`src/rtl/cpu_sequencer.sv`:
```
// rtl/cpu_sequencer.sv - multi-cycle FETCH/WAIT/DECODE/EXECUTE/WRITEBACK control sequencer
// Drives PC, instruction-memory and register-bank strobes; free-run or single-step, with halt detect.
module cpu_sequencer #(
   parameter int unsigned MEM_WAIT    = 1,
   parameter int unsigned COUNT_W     = 16,
   parameter logic [6:0]  HALT_OPCODE = 7'h00
) (
   input  logic               clk,
   input  logic               reset,
   input  logic               run,
   input  logic               step,
   input  logic [6:0]         opcode,
   input  logic               regwrite_dec,
   output logic               pc_en,
   output logic               mem_read,
   output logic               ir_load,
   output logic               reg_write,
   output logic               busy,
   output logic               halted,
   output logic [2:0]         state,
   output logic [COUNT_W-1:0] instr_count
);

   typedef enum logic [2:0] {
      S_IDLE      = 3'd0,
      S_FETCH     = 3'd1,
      S_WAIT      = 3'd2,
      S_DECODE    = 3'd3,
      S_EXECUTE   = 3'd4,
      S_WRITEBACK = 3'd5,
      S_HALT      = 3'd6,
      S_BAD       = 3'd7
   } state_t;

   localparam logic [3:0] WAIT_INIT = 4'(MEM_WAIT);

   state_t     cur;
   state_t     nxt;
   logic       step_q;
   logic       step_rise;
   logic [3:0] wait_cnt;

   // step_q resets high so a step held through reset release is not an edge
   assign step_rise = step & ~step_q;

   always_ff @(posedge clk or negedge reset) begin
      if (!reset) begin
         cur         <= S_IDLE;
         step_q      <= 1'b1;
         wait_cnt    <= '0;
         instr_count <= '0;
      end else begin
         cur    <= nxt;
         step_q <= step;
         if (cur == S_FETCH)
            wait_cnt <= WAIT_INIT;
         else if (cur == S_WAIT && wait_cnt != 4'd0)
            wait_cnt <= wait_cnt - 4'd1;
         if (cur == S_WRITEBACK)
            instr_count <= instr_count + COUNT_W'(1);
      end
   end

   always_comb begin
      nxt      = cur;
      pc_en    = 1'b0;
      mem_read = 1'b0;
      ir_load  = 1'b0;
      busy     = 1'b1;
      halted   = 1'b0;
      case (cur)
         S_IDLE: begin
            busy = 1'b0;
            if (run || step_rise)
               nxt = S_FETCH;
         end
         S_FETCH: begin
            mem_read = 1'b1;
            if (MEM_WAIT == 0) begin
               ir_load = 1'b1;
               nxt     = S_DECODE;
            end else begin
               nxt = S_WAIT;
            end
         end
         S_WAIT: begin
            mem_read = 1'b1;
            // <=1 rather than ==1 so a corrupted zero count cannot stall here
            if (wait_cnt <= 4'd1) begin
               ir_load = 1'b1;
               nxt     = S_DECODE;
            end
         end
         S_DECODE:    nxt = (opcode == HALT_OPCODE) ? S_HALT : S_EXECUTE;
         S_EXECUTE:   nxt = S_WRITEBACK;
         S_WRITEBACK: begin
            pc_en = 1'b1;
            nxt   = run ? S_FETCH : S_IDLE;
         end
         S_HALT: begin
            busy   = 1'b0;
            halted = 1'b1;
         end
         default:     nxt = S_IDLE;
      endcase
   end

   assign reg_write = (cur == S_WRITEBACK) & regwrite_dec;
   assign state     = cur;

endmodule

```
`config.mk`:
```
export PLATFORM = ihp-sg13g2
export DESIGN_NAME = cpu_sequencer
export DESIGN_NICKNAME = d
export VERILOG_FILES = /design/src/rtl/cpu_sequencer.sv
export SDC_FILE = /design/constraint.sdc
export NUM_CORES = 1
export LEC_CHECK = 0
export BUFFER_PORTS_ARGS = -buffer_cell sg13g2_buf_2
export CORE_MARGIN = 24
export CORE_UTILIZATION = 48
export DETAILED_ROUTE_END_ITERATION = 8
export PLACE_DENSITY = 0.75
export SLEW_MARGIN = 20
export SYNTH_ARGS = -nofsm -noshare
export SYNTH_HDL_FRONTEND = slang
export SYNTH_SLANG_ARGS = --single-unit
```
`constraint.sdc`:
```
create_clock -name clk -period 1.3 [get_ports clk]
set_input_delay 0.26 -clock clk [delete_from_list [all_inputs] [get_ports clk]]
set_output_delay 0.26 -clock clk [all_outputs]
set_load 0.005 [all_outputs]
```
==> impl.org, run 1 <==
** Setup path
- Startpoint types :: flop
- Type of the worst setup path :: flop to output pin
- Data required time at the worst endpoint :: 1.04 ns
- Worst-path fanout max :: 4
- R2R setup slack :: 0.17 ns
- At the worst endpoint, the arrival time is 0.96 ns.
- Category of the worst setup path capture point :: output pin

** Outcome
- The flow ran to the end, and the final reports show no timing, DRC or antenna violations.

** Drt
- DRC violation total after the first TritonRoute iteration :: 84
- After detailed routing, the average wire length per cell comes to around 25 um.
- Count of antenna-violating nets left after detailed routing :: 0
- DR pass1 iterations :: 4
- The routed design has 4230 um of wire.
- Routed vias :: 934
- Detailed-route vias per instance :: 5.56
- For this run, design rule violations remaining after detail routing come to 0.

** Clock tree
- Clock tree synthesis inserted a total of 5 buffers.
- TritonCTS Sinks :: 24
- Count of hold-fix buffers inserted at cts :: 0
- No sink is reached through more buffers than the 2 on the longest clock path.
- Clock latency on the worst-skew pair, taken at its later pin, is 0.19 ns.
- Post-CTS setup buffer count :: 0
- The tree is rooted in a buf_2.
- The clock tree synthesis step divided the H-tree into 2 levels.
- Clock-pin slew was measured on the worst setup and hold paths at approximately 0.07 ns.
- Clock tree from TritonCTS :: built

** Yosys
- The cell area that synthesis handed to floorplanning was 2120 sq um.
- The synthesized netlist contains 24 unique library cells.
- Share of synthesized area occupied by flip-flops and latches :: approximately 56%
- For this run, the number of Yosys warnings is 1.
- Cell with the most instances after synthesis :: dfrbpq_1
- The synthesized netlist devotes 22.6% of its cell area to simple gates.
- Of the post-synthesis cell area, the dominant cell type holds 55.6%.
- Area fraction in compound gates after synthesis :: just over 7%
- Of all cell types, the one taking the most synthesized area is dfrbpq_1.
- After synthesis, the most frequently instantiated cells are dfrbpq_1 (24), nand2_1 (16), xnor2_1 (12).
- Share of cell area taken by muxes after synthesis :: 0%
- Sorting the synthesized cells by area gives the leading types as dfrbpq_1 (56%), xnor2_1 (8.2%), nand2_1 (5.5%).
- Synthesis handed over a netlist of 119 instances.
- Dominant register cell in the synthesized netlist :: dfrbpq_1
- Of the total synthesized cell area, the portion taken by XOR and XNOR cells is 11.0%.
- Largest family of logic cells by synthesized area :: simple AND/OR/NAND/NOR gates
- The number of nets handed over by synthesis was 131.
- Synthesis inferred 24 register bits.
- Averaged over all synthesized cells, the footprint is 17.8 sq um.

** Timing
- # setup viols final :: 0
- Setup repair after global routing left no endpoint under its margin.
- The number of pins exceeding their max-slew limit in the final report was 0.
- The worst pin sits at a relative slew slack of 87.8%.
- Minimum clock period :: approximately 1.2 ns
- Clk_skew :: roughly 0.0025 ns
- The hold violation count in the final report is 0.
- Dividing the final minimum period by the clock period gives between 90% and 100%.
- Setup_tns :: 0 ns
- For this run, the top clock speed supported by timing is roughly 0.82 GHz.
- At the pin with the least slew margin, the transition time is 0.307 ns.
- The max-fanout violation count was 0.

** Floorplan
- From left edge to right edge, the die measures 114 um.
- Y dimension of the die :: around 110 um
- Count of pins on the block boundary :: 37
- The die covers 13100 sq um.
- The design received a total of 0 well taps at floorplan.
- The initial utilization of the core area, before any placement, comes to 52.8%.
- Core area :: 4010 sq um
- Site Rows :: 16

** Global route
- Overall track demand over capacity in global routing :: between 4 and 5%
- Global routing finished with a remaining overflow of 0.
- Largest net degree at the start of global routing :: 9
- The via count of the first global-routing pass came to 974.
- Initial antenna violation count :: 0
- First-pass GRT wire length :: approximately 6500 um

** Min path
- Min-delay worst type :: input port to flop

** Final layout
- Final layout net count :: between 150 and 200
- From synthesis to final layout, the design area changed by 20.6%.
- Diodes inserted :: 0
- Count of filler cells inserted in the layout :: 213
- Share of layout cells above drive strength 1 :: 29.2%

** Place
- Count of buffers from port buffering :: 36
- Routability congestion estimate :: 0.575
- Half-perimeter wire length of the detailed placement result :: roughly 3500 um

** Flow run
- Max-capacitance violation count :: 0

** Pwr
- In this run the power density over the cells is 778 nW/um^2.
- After layout, the design draws a total of about 2000 uW.
- Leakage power summed over all cells :: 0.103 uW
- VDD sags by at most 6.57 mV.
[metrics by stage]
step / worst slack (ns) / std cells / hold slack (ns) / utilization, % / cell area, sq um
2_1_floorplan: 0.142 / 119 / 0.268 / - / 2120
3_3_place_gp: 0.226 / 163 / 0.274 / 62.0 / 2480
3_5_place_dp: 0.173 / 163 / 0.282 / 62.0 / 2480
4_1_cts: 0.0330 / 168 / 0.165 / 63.1 / 2530
5_1_grt: 0.00650 / 168 / 0.151 / 63.7 / 2550
6_report: 0.0792 / 168 / 0.173 / 63.7 / 2550
[sequential cells by signal, summed over array words and instances, names as in the netlist]
name / flops
state: 3
step_q: 1
instr_count: 16
wait_cnt: 4
[cell type report]
| type | count | area, sq um | area share, % |
|---|---|---|---|
| sequential | 24 | 1180 | 46.2 |
| inverter | 7 | 38.1 | 1.49 |
| multi-input combinational | 85 | 876 | 34.4 |
| clock buffer | 5 | 45.4 | 1.78 |
| timing repair buffer | 47 | 412 | 16.1 |
[where the power goes]
group	switching [uW]	total (uW)	internal (uW)
clock	140	217	77.0
sequential	85.1	1230	1150
combinational	281	536	255
[cells by family (layout without fill, tap and decap cells)]
group | after synthesis | count (layout)
flip-flops | 24 | 24
buffers and inverters | 10 | 59
AO/OA/AOI/OAI | 16 | 16
XOR/XNOR | 16 | 16
AND/OR/NAND/NOR | 53 | 53
[placed cells by master, fill, tap and decap left out, drive strengths merged]
cell type and n:
dfrbpq 24, nand3b 2, nor2b 1, xor2 4
xnor2 12, nand4 2, or2 1, nor2 6
nand3 6, buf 52, inv 7, nor4 6
and3 1, a221oi 1, nand2b 3, a21oi 5
and2 3, nand2 16, a22oi 1, nor3 6
o21ai 9
[worst paths after layout]
kind	cells past startpoint	startpoint	end
worst max-delay path	5	state[1]	reg_write
worst min-delay path	2	step	step_q
worst max register to register	4	instr_count[2]	instr_count[15]
worst min register to register	1	instr_count[15]	instr_count[15]
max in group asynchronous	2	reset	instr_count[3]
min in group asynchronous	1	reset	wait_cnt[2]
[layer usage]
metal | share of wire, % | GRT usage, % | routed length, um | up-vias
Metal5 | 0 | 0 | 0 | -
Metal4 | 1.7 | 0 | 72 | 0
Metal3 | 43 | 6.78 | 1800 | 19
Metal2 | 56 | 12.5 | 2350 | 395
Metal1 | - | - | - | 520
[what timing repair did]
action | 4_1_cts | 5_1_grt
resized for setup | 1 | 6
pin swaps | 0 | 0
endpoints found under the setup margin | 1 | 5
[worst max-delay path: stages, from the launching register on]
cell and delay [ns]:
dfrbpq_1 0.22, nand3b_1 0.15, buf_1 0.15, inv_1 0.08, and2_1 0.10, buf_2 0.07
Power figures use the tool's default switching activity.
==> run 2: changes to the inputs <==
==> constraint.sdc (replaced) <==
create_clock -name clk -period 1.45 [get_ports clk]
set_input_delay 0.29 -clock clk [delete_from_list [all_inputs] [get_ports clk]]
set_output_delay 0.29 -clock clk [all_outputs]
set_load 0.01 [all_outputs]
==> run 2 against run 1 <==
  * Clock-buffer cell count did not move
  * Global-route usage is 0.10 points lower
  * Non-clock buffer count is 3 lower
  * Largest power group unchanged
==> impl.org, run 2 (synthesis results as in run 1) <==
** Final layout
- Area taken by flip-flops and latches :: 1180 sq um
- Area Growth Syn to Fin :: 18.4%
- Commonest non-fill, non-tap cell in the layout :: buf_2
- Largest register FFs :: 16
- Count of filler cells inserted in the layout :: approximately 220
- Area of combinational cells with multiple inputs :: 862 sq um
- Leaving out fill and tap cells, the most frequent cells in the layout are buf_2 (41), dfrbpq_1 (24), nand2_1 (16).
- Diodes inserted :: 0
- Cells with a size suffix above 1 make up 25.5% of the layout.
- More flip-flops sit in one register than any other, and that register is instr_count.
- For this run, the post-layout net count is roughly 180.
- With fillers left out, the area of the finished cells amounts to 2510 sq um.

** Clock tree
- The number of hold buffers added after CTS was 0.
- The number of gates resized after CTS was 0.
- Maximum clock path buffer count :: 2
- Number of clock buffers inserted by TritonCTS :: 5
- CTS built an H-tree with a depth of 2.
- At the later pin of the worst-skew pair, clock insertion delay measures 0.20 ns.
- Clock tree synthesis selected as its root buffer the cell buf_2.
- Once the clock tree was built, the setup fixing pass inserted 0 buffers.
- TritonCTS built the clock tree.
- TritonCTS Sinks :: 24
- Clk pin slew, worst setup/hold paths :: 0.06 ns

** Timing
- For the pin with the worst max-slew slack, the measured transition is about 0.31 ns.
- After layout, the minimum clock period comes to 1.32 ns.
- The hold violation count in the final report came to 0.
- Based on the critical path, the design can be clocked at up to approximately 0.76 GHz.
- # setup viols final :: 0
- In the finished design, the share of the clock period the worst path needs comes to about nine tenths.
- Number of max-fanout violations in the final report :: 0
- The number of pins exceeding their max-slew limit in the final report came to 0.
- Setup repair after global routing left no endpoint under its margin.
- Adding up every negative setup slack in the final design gives 0 ns.
- Across the routed clock network, the largest skew measured is 0.00378 ns.
- Worst max-slew margin expressed relative to the limit :: 87.7%

** Flow run
- Across the run, the number of max-cap violations was 0.

** Drt
- DR pass1 iterations :: 4
- Detailed-route vias per instance :: 5.70
- Wire length per cell after detailed routing :: 24.7 um
- In this run the remaining antenna-violating nets after routing total 0.
- DRC violation count after routing :: 0
- Routed vias :: 940
- The first routing iteration left 101 violations.
- Summed over all layers, the routed wires come to 4080 um.

** Global route
- Overall track demand over capacity in global routing :: about 4.5%
- Largest net degree at the start of global routing :: 9
- Vias in the first global route :: 925
- The first global-routing pass estimated 6180 um of wire.
- Global routing finished with a remaining overflow of 0.
- Initial antenna violation count :: 0

** Floorplan
- Across the placement rows, the number of tap cells is 0.
- Site Rows :: 16
- The floorplan step defined a die boundary enclosing 13100 sq um.
- Measured along the x axis, the die boundary spans 114 um.
- During I/O placement, the number of pins put on the boundary was 37.
- The initial utilization of the core area, before any placement, comes to 52.8%.
- The die is 114 um tall.
- The core region is 4010 sq um.

** Min path
- The worst hold path belongs to the class input port to flop.
- The startpoint identified for the worst hold timing path is step.

** Pwr
- Summing internal, switching and leakage power gives 1780 uW.
- Power per cell area :: around 710 nW/um^2
- For this design the static power due to leakage is 0.104 uW.
- VDD IR-drop max :: 6.35 mV

** Outcome
- The flow ran to the end, and the final reports show no timing, DRC or antenna violations.

** Setup path
- Among all stages on the critical path, the largest delay is contributed by dfrbpq_1.
- Type of the worst setup path :: flop to output pin
- Delay of the slowest cell on the worst path :: between 0.2 and 0.3 ns
- Data required time at the worst endpoint :: 1.16 ns
- The critical path goes through nand3b_1, buf_1, inv_1, and2_1, buf_2.
- STA classifies the critical path endpoint as an output pin.
- Worst path arrival time :: about 1 ns
- Startpoint types :: flop
- Start point of the critical path :: state[2]
- Combined buffer and inverter count along the critical path :: 3
- Gate family responsible for the most delay along the worst path :: buffers and inverters
- Along the worst path, the maximum fanout reaches 8.
- In this run the critical register-to-register path is launched from state[2].

** Place
- After detailed placement, the total cell area comes to 2460 sq um.
- Once detailed placement completed, the half-perimeter wirelength came to approximately 3400 um.
- Routability-driven placement finished with a final weighted congestion of 0.570.
- The count of buffers added on input and output ports is 36.
-- run 2: cell types whose count changed in the layout (fill, tap and decap cells not counted), sizes merged --
cell  before  now
buf       52   49
-- run 2: layout make-up --
type / count / share of cell area [%]
multi-input combinational: 85 / 34.4
sequential: 24 / 46.9
clock buffer: 5 / 1.81
inverter: 7 / 1.52
timing repair buffer: 44 / 15.4
-- run 2: worst paths after layout --
check / cells past startpoint / end / slack (ns)
min: 2 / step_q / 0.19
max reg2reg: 4 / instr_count[15] / 0.27
max in group asynchronous: 2 / wait_cnt[3] / 0.84
max: 5 / reg_write / 0.13
min in group asynchronous: 1 / wait_cnt[2] / 0.33
min reg2reg: 1 / instr_count[15] / 0.28
-- run 2: metal layers --
layer	track usage, %	routed length [um]
Metal2	12.0	2190
Metal3	6.81	1790
Metal4	0	99
Metal5	0	0
-- run 2: through the flow --
stage | setup slack [ns] | utilization, % | hold slack, ns | instances
2_1_floorplan | 0.271 | - | 0.279 | 119
3_3_place_gp | 0.358 | 61.4 | 0.272 | 160
3_5_place_dp | 0.294 | 61.4 | 0.272 | 160
4_1_cts | 0.117 | 62.5 | 0.189 | 165
5_1_grt | 0.0205 | 62.5 | 0.176 | 165
6_report | 0.126 | 62.5 | 0.193 | 165
-- run 2: power breakdown --
part	internal (uW)	switching [uW]
clock network	68.8	124
registers	1020	80.4
logic	207	278
==> run 3: changes to the inputs <==
PLACE_DENSITY = 0.71   (was 0.75)
==> run 3 against run 2 <==
  * Sequential power about the same
  * Die area unchanged
  * Final area about the same
  * Critical endpoint is now ir_load
  * Largest power group unchanged
  * Routed wire length increased by 2.9%
  * Highest routed layer is now Metal5
  * First-iteration DRC count decreased by 51%
  * Global-route usage increased by 0.18 points
  * Combinational power increased by 5.6%
==> impl.org, run 3 (synthesis results as in run 1) <==
** Final layout
- Largest register FFs :: 16
- Share of layout cells above drive strength 1 :: around a quarter
- Area Growth Syn to Fin :: 18.5%
- The filler cells instantiated in the layout total 215.
- Largest reg by FF count :: instr_count
- Diodes inserted :: 0
- The library cells used most frequently in the layout, excluding fill and tap cells, are buf_2 (42), dfrbpq_1 (24), nand2_1 (16).
- Commonest non-fill, non-tap cell in the layout :: buf_2
- Final layout net count :: 179

** Timing
- Headroom to the max-slew limit came out at between 80% and 90%.
- For the finished layout, the period the worst path requires is roughly 1.3 ns.
- Share of the cycle needed by the critical path after routing :: 91.6%
- In the final timing run, aggregate negative setup slack is 0 ns.
- Timing would allow up to about 0.75 GHz.
- The clock arrives with 0.0130 ns of skew.
- Number of max-fanout violations in the final report :: 0
- At the pin with the least slew margin, the transition time is 0.311 ns.
- # setup viols final :: 0
- The hold violation count in the final report came to 0.
- Unrepaired setup endpoints after global routing :: no
- The number of pins exceeding their max-slew limit in the final report was 0.

** Global route
- The first global-routing pass estimated 6430 um of wire.
- Initial antenna violation count :: 0
- Summed over all layers, the global routing overflow is 0.
- Vias in the first global route :: 973
- Largest net degree at the start of global routing :: 9
- Overall track demand over capacity in global routing :: around 4.7%

** Floorplan
- Total Die Area :: 13100 sq um
- Starting utilization of the core area :: 52.8%
- The floorplan step set the die width to approximately 110 um.
- The flow inserted 0 tap cells.
- Y dimension of the die :: 114 um
- The floorplan has 16 rows.
- 37 I/O pins were placed.
- The core region is 4010 sq um.

** Clock tree
- Maximum clock path buffer count :: 2
- Clock tree from TritonCTS :: built
- Root buf cell :: buf_2
- For this design, the CTS-stage hold fixing added 0 buffers.
- Post-CTS repair changed the size of 0 cells.
- Buffers added to address setup during post-CTS repair amount to 0.
- Counting every sink on the clock net gives 24.
- Clk pin slew, worst setup/hold paths :: 0.07 ns
- Clock latency reported for the late side of the worst-skew pair :: 0.20 ns
- Number of clock buffers inserted by TritonCTS :: 5
- Count of H-tree levels built during CTS :: 2

** Pwr
- Leakage power summed over all cells :: 0.104 uW
- Power per cell area :: 717 nW/um^2
- VDD IR-drop max :: 4.72 mV
- The design draws 1800 uW.

** Setup path
- STA classifies the critical path startpoint as a flop.
- Along the worst path, the maximum fanout reaches 7.
- The setup path with the least slack is of type flop to output pin.
- The worst register-to-register path begins at instr_count[1].
- Across all register-to-register paths, the minimum setup slack is approximately 0.33 ns.
- End of the worst register-to-register path :: instr_count[15]
- Count of cells along the worst register-to-register path :: 4
- Data on the critical path arrives at its endpoint at approximately 1.0 ns.
- STA classifies the critical path endpoint as an output pin.
- Data required time at the worst endpoint :: 1.16 ns

** Min path
- Hold Crit Depth :: 2
- In this run the most critical hold path is launched from step.
- The min-delay analysis places its worst path in the category input port to flop.
- For hold timing, the worst endpoint is step_q.

** Drt
- DRC violation count after routing :: 0
- After detailed routing, the average wire length per cell comes to 25.4 um.
- The pre-antenna-repair detailed-routing pass consisted of 4 iterations.
- Detailed-route vias per instance :: 5.81
- In this run the remaining antenna-violating nets after routing total 0.
- Routed vias :: approximately 960
- For this block, the initial DRC count from the detailed router was 49.
- Final WL :: 4200 um

** Outcome
- The run finished with clean final reports.

** Place
- Routability congestion estimate :: 0.556
- Half-perimeter wire length of the detailed placement result :: 3440 um
- Count of buffers from port buffering :: 36

** Flow run
- The tool flagged a number of max-cap violations equal to 0.
[run 3: cell types whose count changed in the layout (fill, tap and decap cells not counted)]
cell	delta
buf_1	-1
buf_2	+1
[run 3: cell type report]
type / instances / area [sq um] / share of cell area (%)
Timing Repair Buffer: 44 / 386 / 15.4
Inverter: 7 / 38.1 / 1.52
Sequential cell: 24 / 1180 / 46.9
Clock buffer: 5 / 45.4 / 1.81
Multi-Input combinational cell: 85 / 862 / 34.4
[run 3: worst max-delay path by stage]
stage,start,to,slack (ns),depth (start not counted)
final,state[0],ir_load,0.12,5
after global placement,instr_count[0],instr_count[15],0.38,4
after detailed placement,instr_count[0],instr_count[15],0.33,4
after floorplan,state[1],instr_count[15],0.27,5
after global routing,state[0],ir_load,0.04,5
after CTS,state[1],busy,0.12,5
[run 3: worst max-delay path, cell delays in order (launching register included)]
cell and delay (ns):
dfrbpq_1 0.20, buf_1 0.15, nor2b_1 0.13, nand2_1 0.09
nor4_1 0.14, buf_2 0.13
[run 3: per-stage QoR]
stage | instances | setup slack [ns] | cell area (sq um) | util (%) | hold WS (ns)
final | 165 | 0.122 | 2510 | 62.6 | 0.196
after global routing | 165 | 0.0398 | 2510 | 62.6 | 0.182
after CTS | 165 | 0.124 | 2510 | 62.5 | 0.195
after detailed placement | 160 | 0.332 | 2460 | 61.4 | 0.272
after global placement | 160 | 0.382 | 2460 | 61.4 | 0.271
after floorplan | 119 | 0.271 | 2120 | - | 0.279
[run 3: report_power, final]
part	internal [uW]	total [uW]	switching, uW
sequential	1020	1090	66.6
clock	69.0	196	127
combinational	210	512	301
total	1300	1800	495
[run 3: metal layers]
metal	wire (um)	global-route usage (%)	part of all wire, %	up-vias
Metal3	1830	7.37	44	20
Metal2	2290	12.1	54	416
Metal4	77	0	1.8	2
Metal1	-	-	-	520
Metal5	2	0	0.048	-
